--- src/rtl/dbus_pkg.sv ---
// Shared types and bus-mode encodings for the data bus arbiter.
// DBUS_ARB_RR_EN selects round-robin contention instead of core priority.
package dbus_pkg;

  localparam logic [1:0] BUS_IDLE  = 2'b00;
  localparam logic [1:0] BUS_READ  = 2'b01;
  localparam logic [1:0] BUS_WRITE = 2'b10;

  typedef enum logic {
    ARB  = 1'b0,
    HOLD = 1'b1
  } arb_phase_t;

  typedef enum logic {
    M_CORE = 1'b0,
    M_DMA  = 1'b1
  } master_t;

  typedef struct packed {
    logic [31:0] addr;
    logic [1:0]  mode;
    logic [1:0]  reqw;
    logic        reqs;
    logic [31:0] wdata;
  } bus_req_t;

  // Mode 11 is treated as idle.
  function automatic logic is_req(input logic [1:0] mode);
    return (mode == BUS_READ) || (mode == BUS_WRITE);
  endfunction

endpackage

--- src/rtl/arb_starve_counter.sv ---
// Saturating count of contended cycles a DMA request has been denied.
// Not instantiated when DBUS_ARB_RR_EN is defined.
module arb_starve_counter #(
  parameter int unsigned STARVE_LIMIT = 8
) (
  input  logic clk,
  input  logic reset,
  input  logic inc,
  input  logic clr,
  output logic at_limit
);

  localparam int unsigned CW = (STARVE_LIMIT > 0) ? $clog2(STARVE_LIMIT + 1) : 1;
  localparam logic [CW-1:0] Limit = CW'(STARVE_LIMIT);

  logic [CW-1:0] cnt_q;

  always_ff @(posedge clk or posedge reset) begin
    if (reset) begin
      cnt_q <= '0;
    end else if (clr) begin
      cnt_q <= '0;
    end else if (inc && (cnt_q != Limit)) begin
      cnt_q <= cnt_q + CW'(1);
    end
  end

  assign at_limit = (cnt_q == Limit);

endmodule

--- src/rtl/data_bus_arbiter.sv ---
// Two-master data bus arbiter: core (m0) and DMA (m1); reads hold the bus for a sample cycle.
// DBUS_ARB_RR_EN: round-robin contention; otherwise core priority with DMA starvation override.
module data_bus_arbiter
  import dbus_pkg::*;
#(
  parameter int unsigned STARVE_LIMIT = 8
) (
  input  logic        clk,
  input  logic        reset,
  input  logic [31:0] m0_addr,
  input  logic [1:0]  m0_mode,
  input  logic [1:0]  m0_reqw,
  input  logic        m0_reqs,
  input  logic [31:0] m0_wdata,
  output logic [31:0] m0_rdata,
  output logic        m0_ready,
  output logic        m0_wait,
  input  logic [31:0] m1_addr,
  input  logic [1:0]  m1_mode,
  input  logic [1:0]  m1_reqw,
  input  logic        m1_reqs,
  input  logic [31:0] m1_wdata,
  output logic [31:0] m1_rdata,
  output logic        m1_ready,
  output logic        m1_wait,
  output logic [31:0] bus_addr,
  output logic [1:0]  bus_mode,
  output logic [1:0]  bus_reqw,
  output logic        bus_reqs,
  output logic [31:0] bus_wdata,
  output logic        bus_wdata_oe,
  input  logic [31:0] bus_rdata
);

  arb_phase_t phase_q, phase_d;
  master_t    owner_q, owner_d;
  master_t    win, lose, other;
  bus_req_t   req [2];
  bus_req_t   bus_sel;
  logic [1:0] req_v;
  logic [1:0] ready;
  logic [1:0] m_wait;
  logic [31:0] rdata [2];
  logic       has_win;

  assign req[M_CORE] = '{addr: m0_addr, mode: m0_mode, reqw: m0_reqw, reqs: m0_reqs,
                         wdata: m0_wdata};
  assign req[M_DMA]  = '{addr: m1_addr, mode: m1_mode, reqw: m1_reqw, reqs: m1_reqs,
                         wdata: m1_wdata};
  assign req_v   = {is_req(m1_mode), is_req(m0_mode)};
  assign has_win = |req_v;

`ifdef DBUS_ARB_RR_EN
  master_t last_grant_q, last_grant_d;

  always_ff @(posedge clk or posedge reset) begin
    if (reset) begin
      last_grant_q <= M_DMA;
    end else begin
      last_grant_q <= last_grant_d;
    end
  end

  always_comb begin
    last_grant_d = last_grant_q;
    if (!reset && (phase_q == ARB) && has_win) begin
      last_grant_d = win;
    end
  end

  always_comb begin
    if (&req_v) begin
      win = master_t'(~last_grant_q);
    end else begin
      win = req_v[1] ? M_DMA : M_CORE;
    end
  end
`else
  logic at_limit;
  logic starve_inc, starve_clr;

  // A DMA request is denied exactly when it is told to wait.
  assign starve_inc = req_v[1] && m_wait[1];
  assign starve_clr = (phase_q == ARB) && has_win && (win == M_DMA);

  arb_starve_counter #(
    .STARVE_LIMIT(STARVE_LIMIT)
  ) u_starve (
    .clk     (clk),
    .reset   (reset),
    .inc     (starve_inc),
    .clr     (starve_clr),
    .at_limit(at_limit)
  );

  always_comb begin
    if (&req_v) begin
      win = at_limit ? M_DMA : M_CORE;
    end else begin
      win = req_v[1] ? M_DMA : M_CORE;
    end
  end
`endif

  assign lose  = master_t'(~win);
  assign other = master_t'(~owner_q);

  always_ff @(posedge clk or posedge reset) begin
    if (reset) begin
      phase_q <= ARB;
      owner_q <= M_CORE;
    end else begin
      phase_q <= phase_d;
      owner_q <= owner_d;
    end
  end

  // Outputs are forced to their idle values while reset is held.
  always_comb begin
    phase_d  = phase_q;
    owner_d  = owner_q;
    bus_sel  = '0;
    ready    = '0;
    m_wait   = '0;
    rdata[0] = '0;
    rdata[1] = '0;
    if (!reset) begin
      case (phase_q)
        ARB: begin
          if (has_win) begin
            bus_sel      = req[win];
            m_wait[lose] = req_v[lose];
            if (req[win].mode == BUS_WRITE) begin
              ready[win] = 1'b1;
            end else begin
              phase_d = HOLD;
              owner_d = win;
            end
          end
        end
        HOLD: begin
          bus_sel         = req[owner_q];
          ready[owner_q]  = 1'b1;
          rdata[owner_q]  = bus_rdata;
          m_wait[other]   = req_v[other];
          phase_d         = ARB;
        end
        default: phase_d = ARB;
      endcase
    end
  end

  assign bus_addr     = bus_sel.addr;
  assign bus_mode     = bus_sel.mode;
  assign bus_reqw     = bus_sel.reqw;
  assign bus_reqs     = bus_sel.reqs;
  assign bus_wdata    = bus_sel.wdata;
  assign bus_wdata_oe = (bus_sel.mode == BUS_WRITE);

  assign m0_ready = ready[0];
  assign m1_ready = ready[1];
  assign m0_wait  = m_wait[0];
  assign m1_wait  = m_wait[1];
  assign m0_rdata = rdata[0];
  assign m1_rdata = rdata[1];

endmodule

--- config.mk ---
export PLATFORM = asap7
export DESIGN_NAME = data_bus_arbiter
export DESIGN_NICKNAME = d
export VERILOG_FILES = /design/src/rtl/dbus_pkg.sv /design/src/rtl/arb_starve_counter.sv /design/src/rtl/data_bus_arbiter.sv
export SDC_FILE = /design/constraint.sdc
export NUM_CORES = 1
export LEC_CHECK = 0
export BUFFER_PORTS_ARGS = -buffer_cell BUFx2_ASAP7_75t_R
export CAP_MARGIN = 20
export CORE_MARGIN = 0.5
export CORE_UTILIZATION = 30
export CORNER = TC
export CTS_BUF_LIST = BUFx8_ASAP7_75t_R
export DETAILED_ROUTE_END_ITERATION = 12
export PLACE_DENSITY_LB_ADDON = 0.12
export SKIP_LAST_GASP = 1
export SYNTH_ARGS = -nofsm -noshare
export SYNTH_HDL_FRONTEND = slang
export SYNTH_SLANG_ARGS = --single-unit
export TNS_END_PERCENT = 100
--- constraint.sdc ---
# times in ps, capacitances in fF
create_clock -name clk -period 284 [get_ports clk]
set_clock_uncertainty 20 [all_clocks]
set_input_delay 14.2 -clock clk [delete_from_list [all_inputs] [get_ports clk]]
set_output_delay 14.2 -clock clk [all_outputs]
set_load 2 [all_outputs]
==> summary.md, run 1 <==
| Metric | Value |
|---|---|
| Outcome | `finished, violations left` |
| Failing checks | `setup timing` |
| WP data arrival | `302 ps` |
| Critical path fanouts, max | `18` |
| CP startpoint | `u_starve.cnt_q[0]` |
| Max-cap violations | `0` |
| Seq cells post-synth | `6` |
| Detailed Place HPWL | `between 1000 and 1500 um` |
| Layout net count | `744` |
| # rows | `35` |
| Area of the mapped netlist | `27.70 um^2` |
| Starting density of the core | `30.67%` |
| Unrepaired setup endpoints after global routing | `true` |
| Core ar. | `roughly 90 um^2` |
| Fin crit share | `118.4%` |
| Wirelength, routed | `1342 um` |
| Final TNS setup | `-3634 ps` |
| Register area share after synthesis | `8.211%` |
| Clk Latency, worst-skew pair | `between 40 and 50 ps` |
| Clock transition at path regs | `approximately 9 ps` |
| Synth Area per Inst | `0.1117 um^2` |
| Area Overhead vs Synth | `103.8%` |
| Largest net degree at the start of global routing | `a little over 60` |
| Post-synth top area share | `30.00%` |
| Share of layout cells above drive strength 1 | `76.67%` |
| YS warnings | `1` |
| Die area | `112.6 um^2` |
| Setup-failing EPs final | `103` |
| Synthesized instance count | `248` |
| Slew margin rel. | `68.48%` |
| PD cells | `7392 mW/mm^2` |
| CTS root buffer | `BUFx8` |
| Synth area leader | `AO22x2` |
| Worst reg2reg path startpoint | `phase_q` |
| Peak supply drop | `between 1.5 and 2 mV` |
| Required @ worst endpoint | `roughly 250 ps` |
| Leak Pwr | `approximately 60 nW` |
| Kind of critical path | `flop to primary output` |
| GP Congestion | `0.5618` |
| Final worst slack | `-52.24 ps` |
| First-pass GRT wire length | `approximately 1900 um` |
| DRC viols | `0` |
| Clock sinks | `6` |
| Post-route ant nets | `0` |
| Hold path start | `reset` |
| First-pass DRT Iterations | `3` |
| Commonest non-fill, non-tap cell in the layout | `BUFx2` |
| Total gr overflow | `0` |
| Critical Path Sink Type | `primary output` |
| Routed wire per std cell | `2.097 um` |
| Initial DRC Count | `93` |
| Port buffer count | `approximately 310` |
| CTS tree | `done` |
| Number of CTS-inserted buffers | `3` |
| Placed Area | `52.63 um^2` |
| Final Hold Vio Count | `0` |
| Vias per std cell | `6.669` |
| Clock Tree Buf Depth | `2` |
| Worst-Margin Slew | `100.9 ps` |
| M2 WL | `436 um` |
| Worst setup SP type | `flop` |
| N_diodes | `0` |
| I/O pins | `310` |
| Die Wd | `10.61 um` |
| M3 wire length | `between 500 and 600 um` |
| Most frequent cells in the layout | `265 x BUFx2, 71 x AND3x1, 63 x BUFx3` |
| Ranking of synthesized cells by area | `AO22x2 30%, AND3x1 22%, DFFASRHQNx1 8.2%` |
| Final worst path period need | `around 340 ps` |
| Via count | `4268` |
| Vias in the first global route | `3828` |
| F_max | `2974 MHz` |
| Max Slew Vio Count | `0` |
| CTS HTree Levels | `1` |
| Min-Delay Path Class | `input port to flop` |
| Post-synth cell types | `33` |
| M4 routed WL | `210 um` |
| Chip height | `10.61 um` |
| Final Instance Area | `about 56 um^2` |
| Gr usage total | `13.29%` |
-- flip-flops by register name, indices dropped and copies added, names as in the netlist --
name / flops
u_starve.cnt_q: 4
phase_q: 1
owner_q: 1
-- report_power, final --
part           switching, mW  internal, mW
clock                0.00950        0.0355
combinational          0.148         0.189
sequential           0.00593        0.0288
total                  0.164         0.254
-- cell families (layout without fill, tap and decap cells) --
group / after synthesis / after routing / share of synthesized area (%)
adders and majority gates: 1 / 1 / 0.4737
other: 1 / 6 / 0.1579
xor gates and xnor gates: 4 / 4 / 2.368
DFF: 6 / 6 / 8.211
and+or+nand+nor: 104 / 105 / 33.32
AOI/OAI and AO/OA: 90 / 90 / 44.11
buffers and inverters: 42 / 358 / 11.37
-- cell type report --
type                       count  area [um^2]
tap                           70        2.041
multi-input combinational    200        22.63
fill                         571        33.85
sequential                     6        2.274
tie                            6       0.2624
inverter                       9       0.4374
timing repair buffer         346        28.30
clock buffer                   3       0.5249
-- repair_timing --
action,4_1_cts,5_1_grt
setup buffers,7,1
pin swaps,37,7
hold buffers,2,0
gates resized for setup,59,9
setup endpoints to repair,138,130
endpoints found under the hold margin,4,0
cloned,5,1
-- cells in the mapped netlist --
cell,n
MAJx2,1
NOR2x1,5
OR4x1,4
OR5x1,1
BUFx4f,2
NAND2x1,7
BUFx6f,3
OAI21x1,1
AND2x2,9
OA211x2,3
OR3x2,1
XNOR2x2,2
DFFASRHQNx1,6
BUFx2,25
OR3x1,2
AO221x1,1
INVx1,9
AO21x1,10
AND4x1,1
AO31x2,1
AO32x1,1
XOR2x2,1
AND3x2,1
OR2x2,2
OA31x2,1
AOI21x1,2
AND3x1,71
OA21x2,3
BUFx3,3
AO22x2,57
TIEHIx1,1
XNOR2x1,1
AO22x1,10
-- per-layer routing --
layer | up-vias | global-route usage (%) | part of all wire, %
M7 | - | 0 | 0
M6 | 0 | 0 | 0
M5 | 0 | 6.102 | 10
M4 | 200 | 6.873 | 16
M3 | 402 | 24.23 | 42
M2 | 2072 | 28.19 | 32
M1 | 1594 | - | -
-- through the flow --
stage                     cells  hold WS (ps)  utilization [%]  total power [mW]  worst slack, ps
after floorplan             253         25.63                -            0.2134           -10.52
after global placement      623         21.22            58.27            0.3323           -4.119
after detailed placement    623         20.75            58.27            0.3340           -6.488
after CTS                   639         17.88            62.00            0.4146           -44.53
after global routing        640         21.00            62.52            0.4320           -56.77
final                       640         18.84            62.52            0.4174           -52.24
-- worst max-delay path, stage by stage, from the launching register on --
cell and delay (ps):
DFFASRHQNx1 62, NAND2x1 27, OA31x2 33, OR3x2 19, AOI21x1 12, BUFx6f 25
BUFx24 29, AO22x2 28, BUFx2 21
-- path summary, 6_finish.rpt --
kind                            cells past startpoint  slack (ps)           endpoint
max in group asynchronous                           4         189            owner_q
worst min-delay path                                4          19            phase_q
worst max register to register                      5           3  u_starve.cnt_q[3]
worst min register to register                      2          68            owner_q
min in group asynchronous                           4          22  u_starve.cnt_q[1]
worst max-delay path                                8         -52       bus_addr[28]
No activity file was read; power rests on OpenSTA's default activity.
==> run 2: changes to the inputs <==
--- a/config.mk
+++ b/config.mk
@@ -7,6 +7,7 @@
 export LEC_CHECK = 0
 export BUFFER_PORTS_ARGS = -buffer_cell BUFx2_ASAP7_75t_R
 export CAP_MARGIN = 20
+export CORE_ASPECT_RATIO = 1.2
 export CORE_MARGIN = 0.5
 export CORE_UTILIZATION = 30
 export CORNER = TC
==> run 2 against run 1 <==
Compared with the run above:
- the flow finishes with violations (hold timing, setup timing)
- first-iteration DRC count stayed put
- sequential power decreased by 3%
- sequential cell count did not move
- hold slack worse by 21 ps
- wire length increased by 1.3%
- largest power group unchanged
==> summary.md, run 2 (synthesis results as in run 1) <==
| Metric | Value |
|---|---|
| Outcome | `finished, violations left` |
| Failing checks | `hold timing, setup timing` |
| Worst reg2reg path startpoint | `u_starve.cnt_q[0]` |
| DRC viols | `0 (unchanged)` |
| Final worst path period need | `333.2 ps (-3.007 ps)` |
| M2 WL | `384 um (-12%)` |
| F_max | `3001 MHz (+0.90%)` |
| Kind of critical path | `flop to primary output` |
| Crit-path cells | `NAND2x1 > OA31x2 > OR3x2 > AOI21x1 > BUFx6f > BUFx6f > AO22x2 > BUFx2` |
| Max Slew Vio Count | `0 (unchanged)` |
| Fin crit share | `117.3% (-1.1 points)` |
| Final Hold Vio Count | `6 (+6)` |
| Unrepaired setup endpoints after global routing | `true` |
| Setup-failing EPs final | `73 (-29%)` |
| # rows | `38 (+8.6%)` |
| Required @ worst endpoint | `250 ps (about the same)` |
| Largest register FFs | `4 (unchanged)` |
| Vias per std cell | `6.566 (-1.5%)` |
| Core ar. | `89.20 um^2 (-1.2%)` |
| Largest net degree at the start of global routing | `72 (+16%)` |
| Initial DRC Count | `93 (unchanged)` |
| Final hold slack | `-1.981 ps (-20.83 ps)` |
| GP Congestion | `0.5841 (+4.0%)` |
| Layout net count | `743 (-0.13%)` |
| Leak Pwr | `55.92 nW (-7.2%)` |
| Via count | `4235 (-0.77%)` |
| Clock sinks | `6 (unchanged)` |
| Commonest non-fill, non-tap cell in the layout | `BUFx2` |
| Wirelength, routed | `1359 um (+1.3%)` |
| Critical path fanouts, max | `19 (+1)` |
| Most frequent cells in the layout | `299 x BUFx2, 71 x AND3x1, 63 x AO22x2` |
| Clock Tree Buf Depth | `2 (unchanged)` |
| Top routing layer used | `M6` |
| PD cells | `7389 mW/mm^2 (about the same)` |
| Clock transition at path regs | `9 ps (about the same)` |
| M3 wire length | `565 um (+0.89%)` |
| Top reg by flops | `u_starve.cnt_q` |
| Starting density of the core | `31.06% (+0.39 points)` |
| Flop2flop setup slack | `7 ps (+4 ps)` |
| CTS root buffer | `BUFx8` |
| Worst setup SP type | `flop` |
| Detailed Place HPWL | `1153 um (+4.3%)` |
| CTS HTree Levels | `1 (unchanged)` |
| WP data arrival | `299 ps (-3 ps)` |
| Die area | `112.6 um^2 (about the same)` |
| Worst-Margin Slew | `121.5 ps (+20.65 ps)` |
| Min-Delay Path Class | `input port to asynchronous set/reset pin` |
| Clk Latency, worst-skew pair | `41 ps (about the same)` |
| Max-cap violations | `0 (unchanged)` |
| I/O pins | `310 (unchanged)` |
| First-pass DRT Iterations | `4 (+1)` |
| Routed wire per std cell | `2.107 um (+0.48%)` |
| M4 routed WL | `285 um (+36%)` |
| Die Wd | `9.772 um (-7.9%)` |
| R2R Path End | `u_starve.cnt_q[3]` |
| Chip height | `11.53 um (+8.6%)` |
| Total gr overflow | `0 (unchanged)` |
| Post-route ant nets | `0 (unchanged)` |
| Share of layout cells above drive strength 1 | `77.33% (+0.66 points)` |
| Worst Reg-to-Reg Cells | `6 (+1)` |
| Largest regs | `u_starve.cnt_q: 4 flops, owner_q: 1 flops, phase_q: 1 flops` |
| Area Overhead vs Synth | `99.32%` |
| Layout Cells excl Fill | `645 (+0.78%)` |
| Gr usage total | `13.48% (+0.20 points)` |
| DP Worst Slack | `-2.828 ps (+3.660 ps)` |
| CP peak stage delay | `60 ps (-2 ps)` |
| Port buffer count | `309 (unchanged)` |
| Critical Path Sink Type | `primary output` |
| First-pass GRT wire length | `1966 um (+2.7%)` |
| Placed Cells | `631 (+1.3%)` |
| CTS tree | `done` |
| N_diodes | `0 (unchanged)` |
| Slew margin rel. | `62.03% (-6.5 points)` |
| Vias in the first global route | `3957 (+3.4%)` |
| Final worst slack | `-49.23 ps (+3.007 ps)` |
| Crit-path slowest cell | `DFFASRHQNx1` |
| Power Total | `408.0 uW (-2.3%)` |
| Peak supply drop | `2.165 mV (+10%)` |
| Number of CTS-inserted buffers | `3 (unchanged)` |
| CP most frequent cell | `BUFx6f` |
-- run 2: changes by cell type in the layout (fill, tap and decap cells not counted), sizes merged --
cell,delta
AND2,-1
-- run 2: how the worst max path moves through the flow --
stage,start,end,cells after the start
detailed placement,u_starve.cnt_q[2],bus_wdata[1],7
global placement,u_starve.cnt_q[0],bus_wdata[11],7
global route,u_starve.cnt_q[2],bus_wdata[21],8
floorplan,u_starve.cnt_q[1],bus_addr[13],7
CTS,u_starve.cnt_q[2],bus_wdata[1],7
finish,u_starve.cnt_q[0],bus_wdata[15],8
-- run 2: routing by layer --
layer  vias to the layer above  GRT usage [%]
M7                           -              0
M6                           0              0
M5                           2          6.544
M4                         163          13.27
M3                         449          23.98
M2                        2031          23.47
M1                        1590              -
-- run 2: stage by stage --
stage               cell area (um^2)  setup TNS [ps]  utilization [%]
floorplan                      28.15          -313.1                -
global placement               52.69               0            59.07
detailed placement             52.69          -16.23            59.07
CTS                            53.80           -3072            60.31
global route                   55.21           -3963            61.90
finish                         55.21           -3276            61.90
-- run 2: critical path: cells and delay by family, from the launching register on --
kind,cells,cell delay (ps)
simple gates,2,56
buf+inv,3,70
flops,1,60
compound gates,3,70
-- run 2: report_power, final --
| part | switching (mW) | internal, mW | total [mW] |
|---|---|---|---|
| Combinational | 0.147 | 0.181 | 0.328 |
| Clock | 0.0103 | 0.0356 | 0.0459 |
| Sequential | 0.00503 | 0.0288 | 0.0338 |
-- run 2: layout make-up --
| type | count | area, um^2 |
|---|---|---|
| fillers | 546 | 33.99 |
| repair buffers | 346 | 27.02 |
| multi-input cells | 199 | 22.50 |
| flip-flops and latches | 6 | 2.274 |
| well taps | 76 | 2.216 |
| clock buffers | 3 | 0.5249 |
| inverters | 9 | 0.4228 |
| tie cells | 6 | 0.2624 |
-- run 2: what timing repair did --
action / CTS / global route
pin swaps: 3 / 7
setup endpoints to repair: 102 / 131
setup buffers: 3 / 6
hold buffers: 0 / 0
resized for setup: 6 / 23
gates cloned: 0 / 3
